===== config.mk =====
export PLATFORM = asap7
export DESIGN_NAME = video_scanout
export DESIGN_NICKNAME = d
export VERILOG_FILES = /design/src/rtl/video_pkg.sv /design/src/rtl/video_timing_gen.sv /design/src/rtl/video_scanout.sv
export SDC_FILE = /design/constraint.sdc
export NUM_CORES = 1
export LEC_CHECK = 0
export BUFFER_PORTS_ARGS = -buffer_cell BUFx2_ASAP7_75t_R
export CAP_MARGIN = 20
export CORE_ASPECT_RATIO = 1.2
export CORE_MARGIN = 1
export CORE_UTILIZATION = 60
export CORNER = WC
export DETAILED_ROUTE_END_ITERATION = 10
export GPL_ROUTABILITY_DRIVEN = 1
export PLACE_DENSITY_LB_ADDON = 0.1
export SLEW_MARGIN = 20
export SYNTH_ARGS = -nofsm -noshare
export SYNTH_HDL_FRONTEND = slang
export SYNTH_HIERARCHICAL = 1
export SYNTH_MINIMUM_KEEP_SIZE = 0
export SYNTH_SLANG_ARGS = --single-unit

===== constraint.sdc =====
# times in ps, capacitances in fF
create_clock -name i_pix_clk -period 860 [get_ports i_pix_clk]
set_input_delay 258 -clock i_pix_clk [delete_from_list [all_inputs] [get_ports i_pix_clk]]
set_output_delay 258 -clock i_pix_clk [all_outputs]
set_load 1 [all_outputs]

===== src/rtl/video_pkg.sv =====
// rtl/video_pkg.sv - shared colour modes, pipeline record and raster size helpers
package video_pkg;

    typedef enum logic [1:0] {
        MODE_GREY   = 2'd0,
        MODE_RGB332 = 2'd1,
        MODE_BARS   = 2'd2,
        MODE_BLANK  = 2'd3
    } mode_e;

    // Per-pixel control record carried down the scanout pipeline.
    typedef struct packed {
        logic       hs;
        logic       vs;
        logic       de;
        logic       frame;
        logic       win;
        logic [2:0] bar;
    } pipe_t;

    function automatic int h_total(input int res, input int fp, input int sync, input int bp);
        return res + fp + sync + bp;
    endfunction

    function automatic int v_total(input int res, input int fp, input int sync, input int bp);
        return res + fp + sync + bp;
    endfunction

    // One spare code so end-of-sync compares never overflow the counter width.
    function automatic int ctr_width(input int total);
        return $clog2(total + 1);
    endfunction

endpackage


===== src/rtl/video_timing_gen.sv =====
// rtl/video_timing_gen.sv - raster counters and stage-0 sync, data-enable and frame strobes
module video_timing_gen
    import video_pkg::*;
#(
    parameter int H_RES  = 800,
    parameter int H_FP   = 40,
    parameter int H_SYNC = 128,
    parameter int H_BP   = 88,
    parameter int V_RES  = 600,
    parameter int V_FP   = 1,
    parameter int V_SYNC = 4,
    parameter int V_BP   = 23,
    parameter bit H_POL  = 1'b1,
    parameter bit V_POL  = 1'b1,
    parameter int H_W    = ctr_width(h_total(H_RES, H_FP, H_SYNC, H_BP)),
    parameter int V_W    = ctr_width(v_total(V_RES, V_FP, V_SYNC, V_BP))
) (
    input  logic           clk,
    input  logic           rst,
    output logic [H_W-1:0] h,
    output logic [V_W-1:0] v,
    output logic           de,
    output logic           hs,
    output logic           vs,
    output logic           frame,
    output logic           eol,
    output logic           eof
);

    localparam int H_TOTAL = h_total(H_RES, H_FP, H_SYNC, H_BP);
    localparam int V_TOTAL = v_total(V_RES, V_FP, V_SYNC, V_BP);

    localparam logic [H_W-1:0] H_LAST = H_W'(H_TOTAL - 1);
    localparam logic [V_W-1:0] V_LAST = V_W'(V_TOTAL - 1);
    localparam logic [H_W-1:0] H_ACT  = H_W'(H_RES);
    localparam logic [H_W-1:0] H_SS   = H_W'(H_RES + H_FP);
    localparam logic [H_W-1:0] H_SE   = H_W'(H_RES + H_FP + H_SYNC);
    localparam logic [V_W-1:0] V_ACT  = V_W'(V_RES);
    localparam logic [V_W-1:0] V_SS   = V_W'(V_RES + V_FP);
    localparam logic [V_W-1:0] V_SE   = V_W'(V_RES + V_FP + V_SYNC);

    // Pixel counter wraps each line and steps the line counter, which wraps each frame.
    always_ff @(posedge clk) begin
        if (rst) begin
            h <= '0;
            v <= '0;
        end else if (h == H_LAST) begin
            h <= '0;
            v <= (v == V_LAST) ? '0 : v + V_W'(1);
        end else begin
            h <= h + H_W'(1);
        end
    end

    // Stage-0 strobes decoded straight from the counters.
    always_comb begin
        de    = (h < H_ACT) && (v < V_ACT);
        hs    = ((h >= H_SS) && (h < H_SE)) ? H_POL : ~H_POL;
        vs    = ((v >= V_SS) && (v < V_SE)) ? V_POL : ~V_POL;
        frame = (h == '0) && (v == '0);
        eol   = (h == H_LAST);
        eof   = (h == H_LAST) && (v == V_LAST);
    end

endmodule


===== src/rtl/video_scanout.sv =====
// rtl/video_scanout.sv - framebuffer scanout with pixel replication, colour modes and aligned syncs
module video_scanout
    import video_pkg::*;
#(
    parameter int          H_RES      = 800,
    parameter int          V_RES      = 600,
    parameter int          H_FP       = 40,
    parameter int          H_SYNC     = 128,
    parameter int          H_BP       = 88,
    parameter int          V_FP       = 1,
    parameter int          V_SYNC     = 4,
    parameter int          V_BP       = 23,
    parameter bit          H_POL      = 1'b1,
    parameter bit          V_POL      = 1'b1,
    parameter int          FB_W       = 320,
    parameter int          FB_H       = 240,
    parameter int          SCALE_LOG2 = 1,
    parameter int          X0         = 80,
    parameter int          Y0         = 60,
    parameter int          ADDR_W     = 17,
    parameter int          DATA_W     = 8,
    parameter int          RD_LAT     = 2,
    parameter logic [23:0] BORDER_RGB = 24'h000000
) (
    input  logic              i_pix_clk,
    input  logic              i_rst,
    input  logic [1:0]        i_mode,
    input  logic [DATA_W-1:0] i_fb_data,
    output logic [ADDR_W-1:0] o_fb_addr,
    output logic              o_fb_en,
    output logic              o_hs,
    output logic              o_vs,
    output logic              o_de,
    output logic              o_frame,
    output logic [7:0]        o_red,
    output logic [7:0]        o_green,
    output logic [7:0]        o_blue
);

    localparam int H_W  = ctr_width(h_total(H_RES, H_FP, H_SYNC, H_BP));
    localparam int V_W  = ctr_width(v_total(V_RES, V_FP, V_SYNC, V_BP));
    localparam int PIPE = RD_LAT + 2;

    localparam logic [31:0]       X0_U     = 32'(X0);
    localparam logic [31:0]       Y0_U     = 32'(Y0);
    localparam logic [31:0]       X_END_U  = 32'(X0 + (FB_W << SCALE_LOG2));
    localparam logic [31:0]       Y_END_U  = 32'(Y0 + (FB_H << SCALE_LOG2));
    localparam logic [1:0]        SUB_LAST = 2'((1 << SCALE_LOG2) - 1);
    localparam logic [ADDR_W-1:0] ROW_STEP = ADDR_W'(FB_W);
    localparam pipe_t PIPE_IDLE = '{hs: ~H_POL, vs: ~V_POL, de: 1'b0, frame: 1'b0,
                                    win: 1'b0, bar: 3'b0};

    logic [H_W-1:0]    t_h;
    logic [V_W-1:0]    t_v;
    logic              s0_de, s0_hs, s0_vs, s0_frame, s0_eol, s0_eof;
    logic              h_in, v_in, s0_win;
    logic [ADDR_W-1:0] s0_addr;
    logic [ADDR_W-1:0] row_base;
    logic [1:0]        y_sub;
    mode_e             mode_q;
    pipe_t             s0;
    pipe_t             pipe [PIPE];
    pipe_t             col_in;
    logic [7:0]        px;
    logic [23:0]       rgb_q;

    video_timing_gen #(
        .H_RES (H_RES), .H_FP (H_FP), .H_SYNC (H_SYNC), .H_BP (H_BP),
        .V_RES (V_RES), .V_FP (V_FP), .V_SYNC (V_SYNC), .V_BP (V_BP),
        .H_POL (H_POL), .V_POL (V_POL), .H_W (H_W), .V_W (V_W)
    ) u_timing (
        .clk   (i_pix_clk),
        .rst   (i_rst),
        .h     (t_h),
        .v     (t_v),
        .de    (s0_de),
        .hs    (s0_hs),
        .vs    (s0_vs),
        .frame (s0_frame),
        .eol   (s0_eol),
        .eof   (s0_eof)
    );

    // Window test and read address: row base plus the replicated column index.
    always_comb begin
        h_in    = (32'(t_h) >= X0_U) && (32'(t_h) < X_END_U);
        v_in    = (32'(t_v) >= Y0_U) && (32'(t_v) < Y_END_U);
        s0_win  = s0_de && h_in && v_in;
        s0_addr = row_base + ADDR_W'((32'(t_h) - X0_U) >> SCALE_LOG2);
        s0      = '{hs: s0_hs, vs: s0_vs, de: s0_de, frame: s0_frame, win: s0_win,
                    bar: 3'(32'(t_h) >> 5)};
    end

    // Row base steps by one framebuffer row after every 2^S window lines; cleared each frame.
    always_ff @(posedge i_pix_clk) begin
        if (i_rst || s0_eof) begin
            row_base <= '0;
            y_sub    <= '0;
        end else if (s0_eol && v_in) begin
            if (y_sub == SUB_LAST) begin
                y_sub    <= '0;
                row_base <= row_base + ROW_STEP;
            end else begin
                y_sub <= y_sub + 2'd1;
            end
        end
    end

    // Colour mode is latched only at frame start so a frame never mixes modes.
    always_ff @(posedge i_pix_clk) begin
        if (i_rst) begin
            mode_q <= MODE_GREY;
        end else if (s0_frame) begin
            mode_q <= mode_e'(i_mode);
        end
    end

    // Stage 1: issue the read; the address holds while no read is issued.
    always_ff @(posedge i_pix_clk) begin
        if (i_rst) begin
            o_fb_en   <= 1'b0;
            o_fb_addr <= '0;
        end else begin
            o_fb_en <= s0_win;
            if (s0_win) begin
                o_fb_addr <= s0_addr;
            end
        end
    end

    // Control delay line; slot RD_LAT meets the read data, the last slot meets the colour.
    always_ff @(posedge i_pix_clk) begin
        if (i_rst) begin
            for (int k = 0; k < PIPE; k++) begin
                pipe[k] <= PIPE_IDLE;
            end
        end else begin
            pipe[0] <= s0;
            for (int k = 1; k < PIPE; k++) begin
                pipe[k] <= pipe[k-1];
            end
        end
    end

    assign col_in = pipe[RD_LAT];
    assign px     = 8'(i_fb_data);

    // Colour stage: blanking, border, then per-mode expansion of the returned pixel.
    always_ff @(posedge i_pix_clk) begin
        if (i_rst || !col_in.de) begin
            rgb_q <= '0;
        end else if (!col_in.win) begin
            rgb_q <= BORDER_RGB;
        end else begin
            case (mode_q)
                MODE_GREY:   rgb_q <= {px, px, px};
                MODE_RGB332: rgb_q <= {px[7:5], px[7:5], px[7:6],
                                       px[4:2], px[4:2], px[4:3], {4{px[1:0]}}};
                MODE_BARS:   rgb_q <= {3{col_in.bar, 5'b0}};
                default:     rgb_q <= '0;
            endcase
        end
    end

    assign o_hs    = pipe[PIPE-1].hs;
    assign o_vs    = pipe[PIPE-1].vs;
    assign o_de    = pipe[PIPE-1].de;
    assign o_frame = pipe[PIPE-1].frame;
    assign o_red   = rgb_q[23:16];
    assign o_green = rgb_q[15:8];
    assign o_blue  = rgb_q[7:0];

endmodule

* Word level (Yosys, flattened, before mapping) *
Memories as Yosys holds them, arrays and structs flattened.
Index checks and enable logic that the tools add are counted.

word-level totals
  register bits = 84
  output and inout bits = 46
  bits of input ports = 12
  logic and storage cells = 66
  bits in writable memories = 32
  memories kept = 1

memories
  name  words  bits a word  rd ports  clocked after Yosys merged registers in  write ports  line                 source
  pipe  4      8            4         0                                        4            video_scanout.sv:62  pipe_t pipe [PIPE];

operators by class
  order comparisons = 10
  reductions and logical operators = 19
  eq/ne operators = 5
  add/sub/neg operators = 6
  multiplexer cells = 12
  bitwise operators = 5

operators with widths
  cell                   count
  $pmux 24 s3            1
  $lt 11x10->1 const B   3
  $mux 8                 4
  $lt 10x10->1 const B   3
  $add 17x17->17         1
  $add 17x9->17 const B  1
  $sub 11x7->12 const B  1
  $add 11x1->11 const B  1
  $eq 11x11->1 const B   1
  $ge 11x10->1 const B   1
  $ge 11x7->1 const B    1
  $logic_not 11->1       1
  $add 10x1->10 const B  1
  $eq 10x10->1 const B   1
  $ge 10x10->1 const B   1
  $ge 10x6->1 const B    1
  $logic_and 1x1->1      10
  $logic_not 10->1       1
  $mux 10                1
  $mux 1                 5
  $eq 2x1->1 const B     2
  $or 1x1->1             4
  $reduce_or 2->1        2
  $add 2x1->2 const B    1
  other kinds (7)        8

* Logic depth before layout (Yosys ltp) *
  word-level depth = 5
  depth in mapped cells = 15
  depth with buffers taken out = 12

* By module *
The synthesis kept the hierarchy.

by module, submodules not included
  module            cells each  times used  seq. area each (um^2)  area an instance (um^2)
  video_scanout     467         1           24.494                 59.997
  video_timing_gen  156         1           6.124                  18.590

* Least setup slack after synthesis *
No wires, ideal clock.

  path type = register to register
  start point = register u_timing.h[5]
  end point = register o_fb_addr[14]
  data arrival time = 711.6 ps
  cell stages (with the launch flop) = 15
  buffers on the path = 2
  setup time = 28.9 ps
  data required time = 831.1 ps
  period minus slack after synthesis = 740.5 ps
  slack = 119.5 ps
  path through = DFFHQNx1 BUFx2 INVx1 OA21x2 XNOR2x2 OR2x2 BUFx2 FAx1 INVx1 AND3x1 AOI221x1 AO221x1 OR4x1 AND3x1 OA31x2

on the way
  longest elaborated chain between the ends = 4
  elaborated cells on any way between the ends = 9
  those cells by class = 2 x add/sub; 3 x order compare; 4 x reduce/logical

RTL lines
  item                                                                    line                    source
  start, declared                                                         video_timing_gen.sv:20  output logic [H_W-1:0] h,
  start signal, assigned                                                  video_timing_gen.sv:51  h <= h + H_W'(1);
  parallel branches: the longest is 4 deep, another holds $add 17x17->17  n/a
  end signal, assigned                                                    video_scanout.sv:126    o_fb_addr <= s0_addr;
  end, declared                                                           video_scanout.sv:29     output logic [ADDR_W-1:0] o_fb_addr,

Parallel ways; which one is timed is not known.
A chain may end at the register's enable or synchronous reset.

* Worst setup path after layout *
  start point = register u_timing.h[7]
  end point = register o_fb_addr[14]

Same word-level chain as after synthesis.

==> results.cfg <==
[setup_path]
end_kind = register
crit_arrival_ps = 827
crit_type = reg -> reg
slowest_delay_ps = 125
r2r-start = u_timing/h[7]$_SDFF_PP0_
cp_common_cell = INVx1
worst_setup_path_start_kind = register
path_max_fanout = 10
cp.required_ps = 936
critPathSlowestCell = DFFHQNx1
r2r_setup_slack_ps = 110
r2r-end = o_fb_addr[14]$_SDFFE_PP0P_
rr_worst_depth = 12
cp_cell_sequence = INVx1 -> INVx1 -> XNOR2x2 -> OR2x2 -> FAx1 -> INVx1 -> AND3x1 -> AOI221x1 -> AO221x1 -> OR4x1 -> AND3x1 -> OA31x2

[die]
die_y_microns = 14.53
start_util_pct = 60.99
die_w_microns = 12.44
core_sq_um = 128.8
die_area_sq_um = 180.8
pin_count = 58
std_cell_rows = 46

[finish]
drive_gt1_share_pct = 35.28
area_delta_synth_final_pct = 7.704
fin_nets = 660
diodes = 0

[clocking]
postCtsSetupRepairBufs = 0
clk_latency_ps = 100
cts_inserted_buffers = 9
cts_resized = 0
cts-root-buf = BUFx4
h-tree-depth = 3
clock-sinks = 105
clk_pin_slew_ps = 49
clockBufferDepth = 2
cts_hold_buf = 0
cts_tree = built

[power]
powerDensity_nw_per_um2 = 2288
vdd_drop_max_mv = 1.636
p_leak_nw = 1171

[status]
status = completed

[sta]
period_share_pct = 87.26
rsz0062_at_grt = false
relSlewSlack_pct = 28.02
fin_crit_ps = 750.4
holdWs_ps = 65.95
worst_pin_slew_ps = 230.3
slew_violations = 0
timing.fmax_mhz = 1333
final-hold-violation-count = 0
setup-violations-final = 0
fin_skew_ps = 8.143
tns_ps = 0

[worst_hold_path]
min_to = pipe[0][14]$_SDFF_PP0_
hold_depth = 1
min_from = pipe[0][6]$_SDFF_PP0_
hold_path_class = reg -> reg

[routing]
route.m4.wl_microns = 95
drtPass1Iterations = 3
wl_m3_microns = 710
wl_per_cell_microns = 1.812
wl_m2_microns = 510
ant_nets = 0
drt_wl_total_microns = 1348
vias = 5189
first_iter_violations = 116
drc = 0
routed_via_density = 6.974

[global_routing]
grt_pass1_vias = 4813
grt-ovfl-total = 0
grt_max_degree = 25
grt_pass1_wl_microns = 2177
globalRouteTotalUtil_pct = 9.239

[synth]
synth_nets = 635
syn_inst = 622
synth_warnings = 33
synthesis.area_sq_um = 78.54
avgSynthCellArea_sq_um = 0.1263

[placement]
place_congestion = 0.5312
port_buffers = 57
dp_hpwl_microns = 1033

[run]
maxCapViolCount = 0
[metal layers]
metal	share of wire, %	vias to the layer above	GRT usage, %
M4	7.0	29	2.113
M2	38	2800	19.54
M6	0	0	0
M7	0	-	0
M1	-	2111	-
M5	2.2	0	2.860
M3	53	249	20.06
[critical path, delay by kind of cell, from the launching register on]
| kind | cells | cell delay, ps |
|---|---|---|
| compound gates | 3 | 151 |
| simple gates | 4 | 163 |
| flops | 1 | 125 |
| buf+inv | 3 | 169 |
| xor+xnor | 1 | 68 |
| fa+ha+maj | 1 | 52 |
[flip-flops by register name, indices dropped and copies added, names as in the netlist]
signal / cells
u_timing/v: 10
row_base: 11
pipe: 28
u_timing/h: 11
rgb_q: 24
y_sub: 2
mode_q: 2
o_fb_addr: 17
[layout make-up]
| cell class | count | area (sq um) |
|---|---|---|
| fill | 708 | 44.18 |
| multi-input combinational | 379 | 40.26 |
| inverter | 91 | 3.980 |
| clock inverter | 5 | 1.196 |
| tap | 92 | 2.683 |
| sequential | 105 | 30.62 |
| timing repair buffer | 61 | 4.534 |
| clock buffer | 11 | 1.327 |
[how the worst max path moves through the flow]
stage / startpoint / end / slack (ps) / cells after the start
after global placement: u_timing/h[7]$_SDFF_PP0_ / o_fb_addr[14]$_SDFFE_PP0P_ / 142 / 12
after global routing: u_timing/h[7]$_SDFF_PP0_ / o_fb_addr[14]$_SDFFE_PP0P_ / 83 / 12
after floorplan: u_timing/h[5]$_SDFF_PP0_ / o_fb_addr[14]$_SDFFE_PP0P_ / 120 / 14
after CTS: u_timing/h[7]$_SDFF_PP0_ / o_fb_addr[14]$_SDFFE_PP0P_ / 117 / 12
final: u_timing/h[7]$_SDFF_PP0_ / o_fb_addr[14]$_SDFFE_PP0P_ / 110 / 12
after detailed placement: u_timing/h[7]$_SDFF_PP0_ / o_fb_addr[14]$_SDFFE_PP0P_ / 124 / 12
[where the power goes]
part | leakage [nW] | total, mW | internal [mW] | switching [mW]
clock network | 34.2 | 0.0672 | 0.0264 | 0.0407
logic | 871 | 0.0108 | 0.00495 | 0.00502
registers | 266 | 0.115 | 0.114 | 0.00123
total | 1170 | 0.194 | 0.145 | 0.0470
[layout by cell type (no fill, tap or decap), drive strengths merged, types with 2 or more instances in the layout]
master	instances
AO211	2
OAI21	11
INV	93
AND3	33
OR2	12
OR4	13
AOI211	5
OA211	15
NOR3	2
AOI21	5
AOI22	2
DFFHQN	105
CKINVDC	3
AO21	41
AOI221	3
NAND3	3
OAI22	2
AND5	10
AO31	3
OA21	32
OR3	25
NAND2	16
AND4	8
XNOR2	24
OA31	3
BUF	72
AND2	57
OR5	7
NOR2	36
XOR2	2
[stage by stage]
step | setup WS, ps | cells | util (%) | cell area (sq um) | power, mW
after detailed placement | 123.9 | 726 | 63.55 | 81.84 | 0.1311
after floorplan | 119.5 | 622 | - | 78.54 | 0.1297
after CTS | 116.9 | 742 | 65.51 | 84.36 | 0.1942
after global routing | 83.12 | 744 | 65.69 | 84.59 | 0.1982
after global placement | 142.1 | 726 | 63.55 | 81.84 | 0.1310
final | 109.6 | 744 | 65.69 | 84.59 | 0.1935
Note: power is estimated with default switching activity, not from simulation.
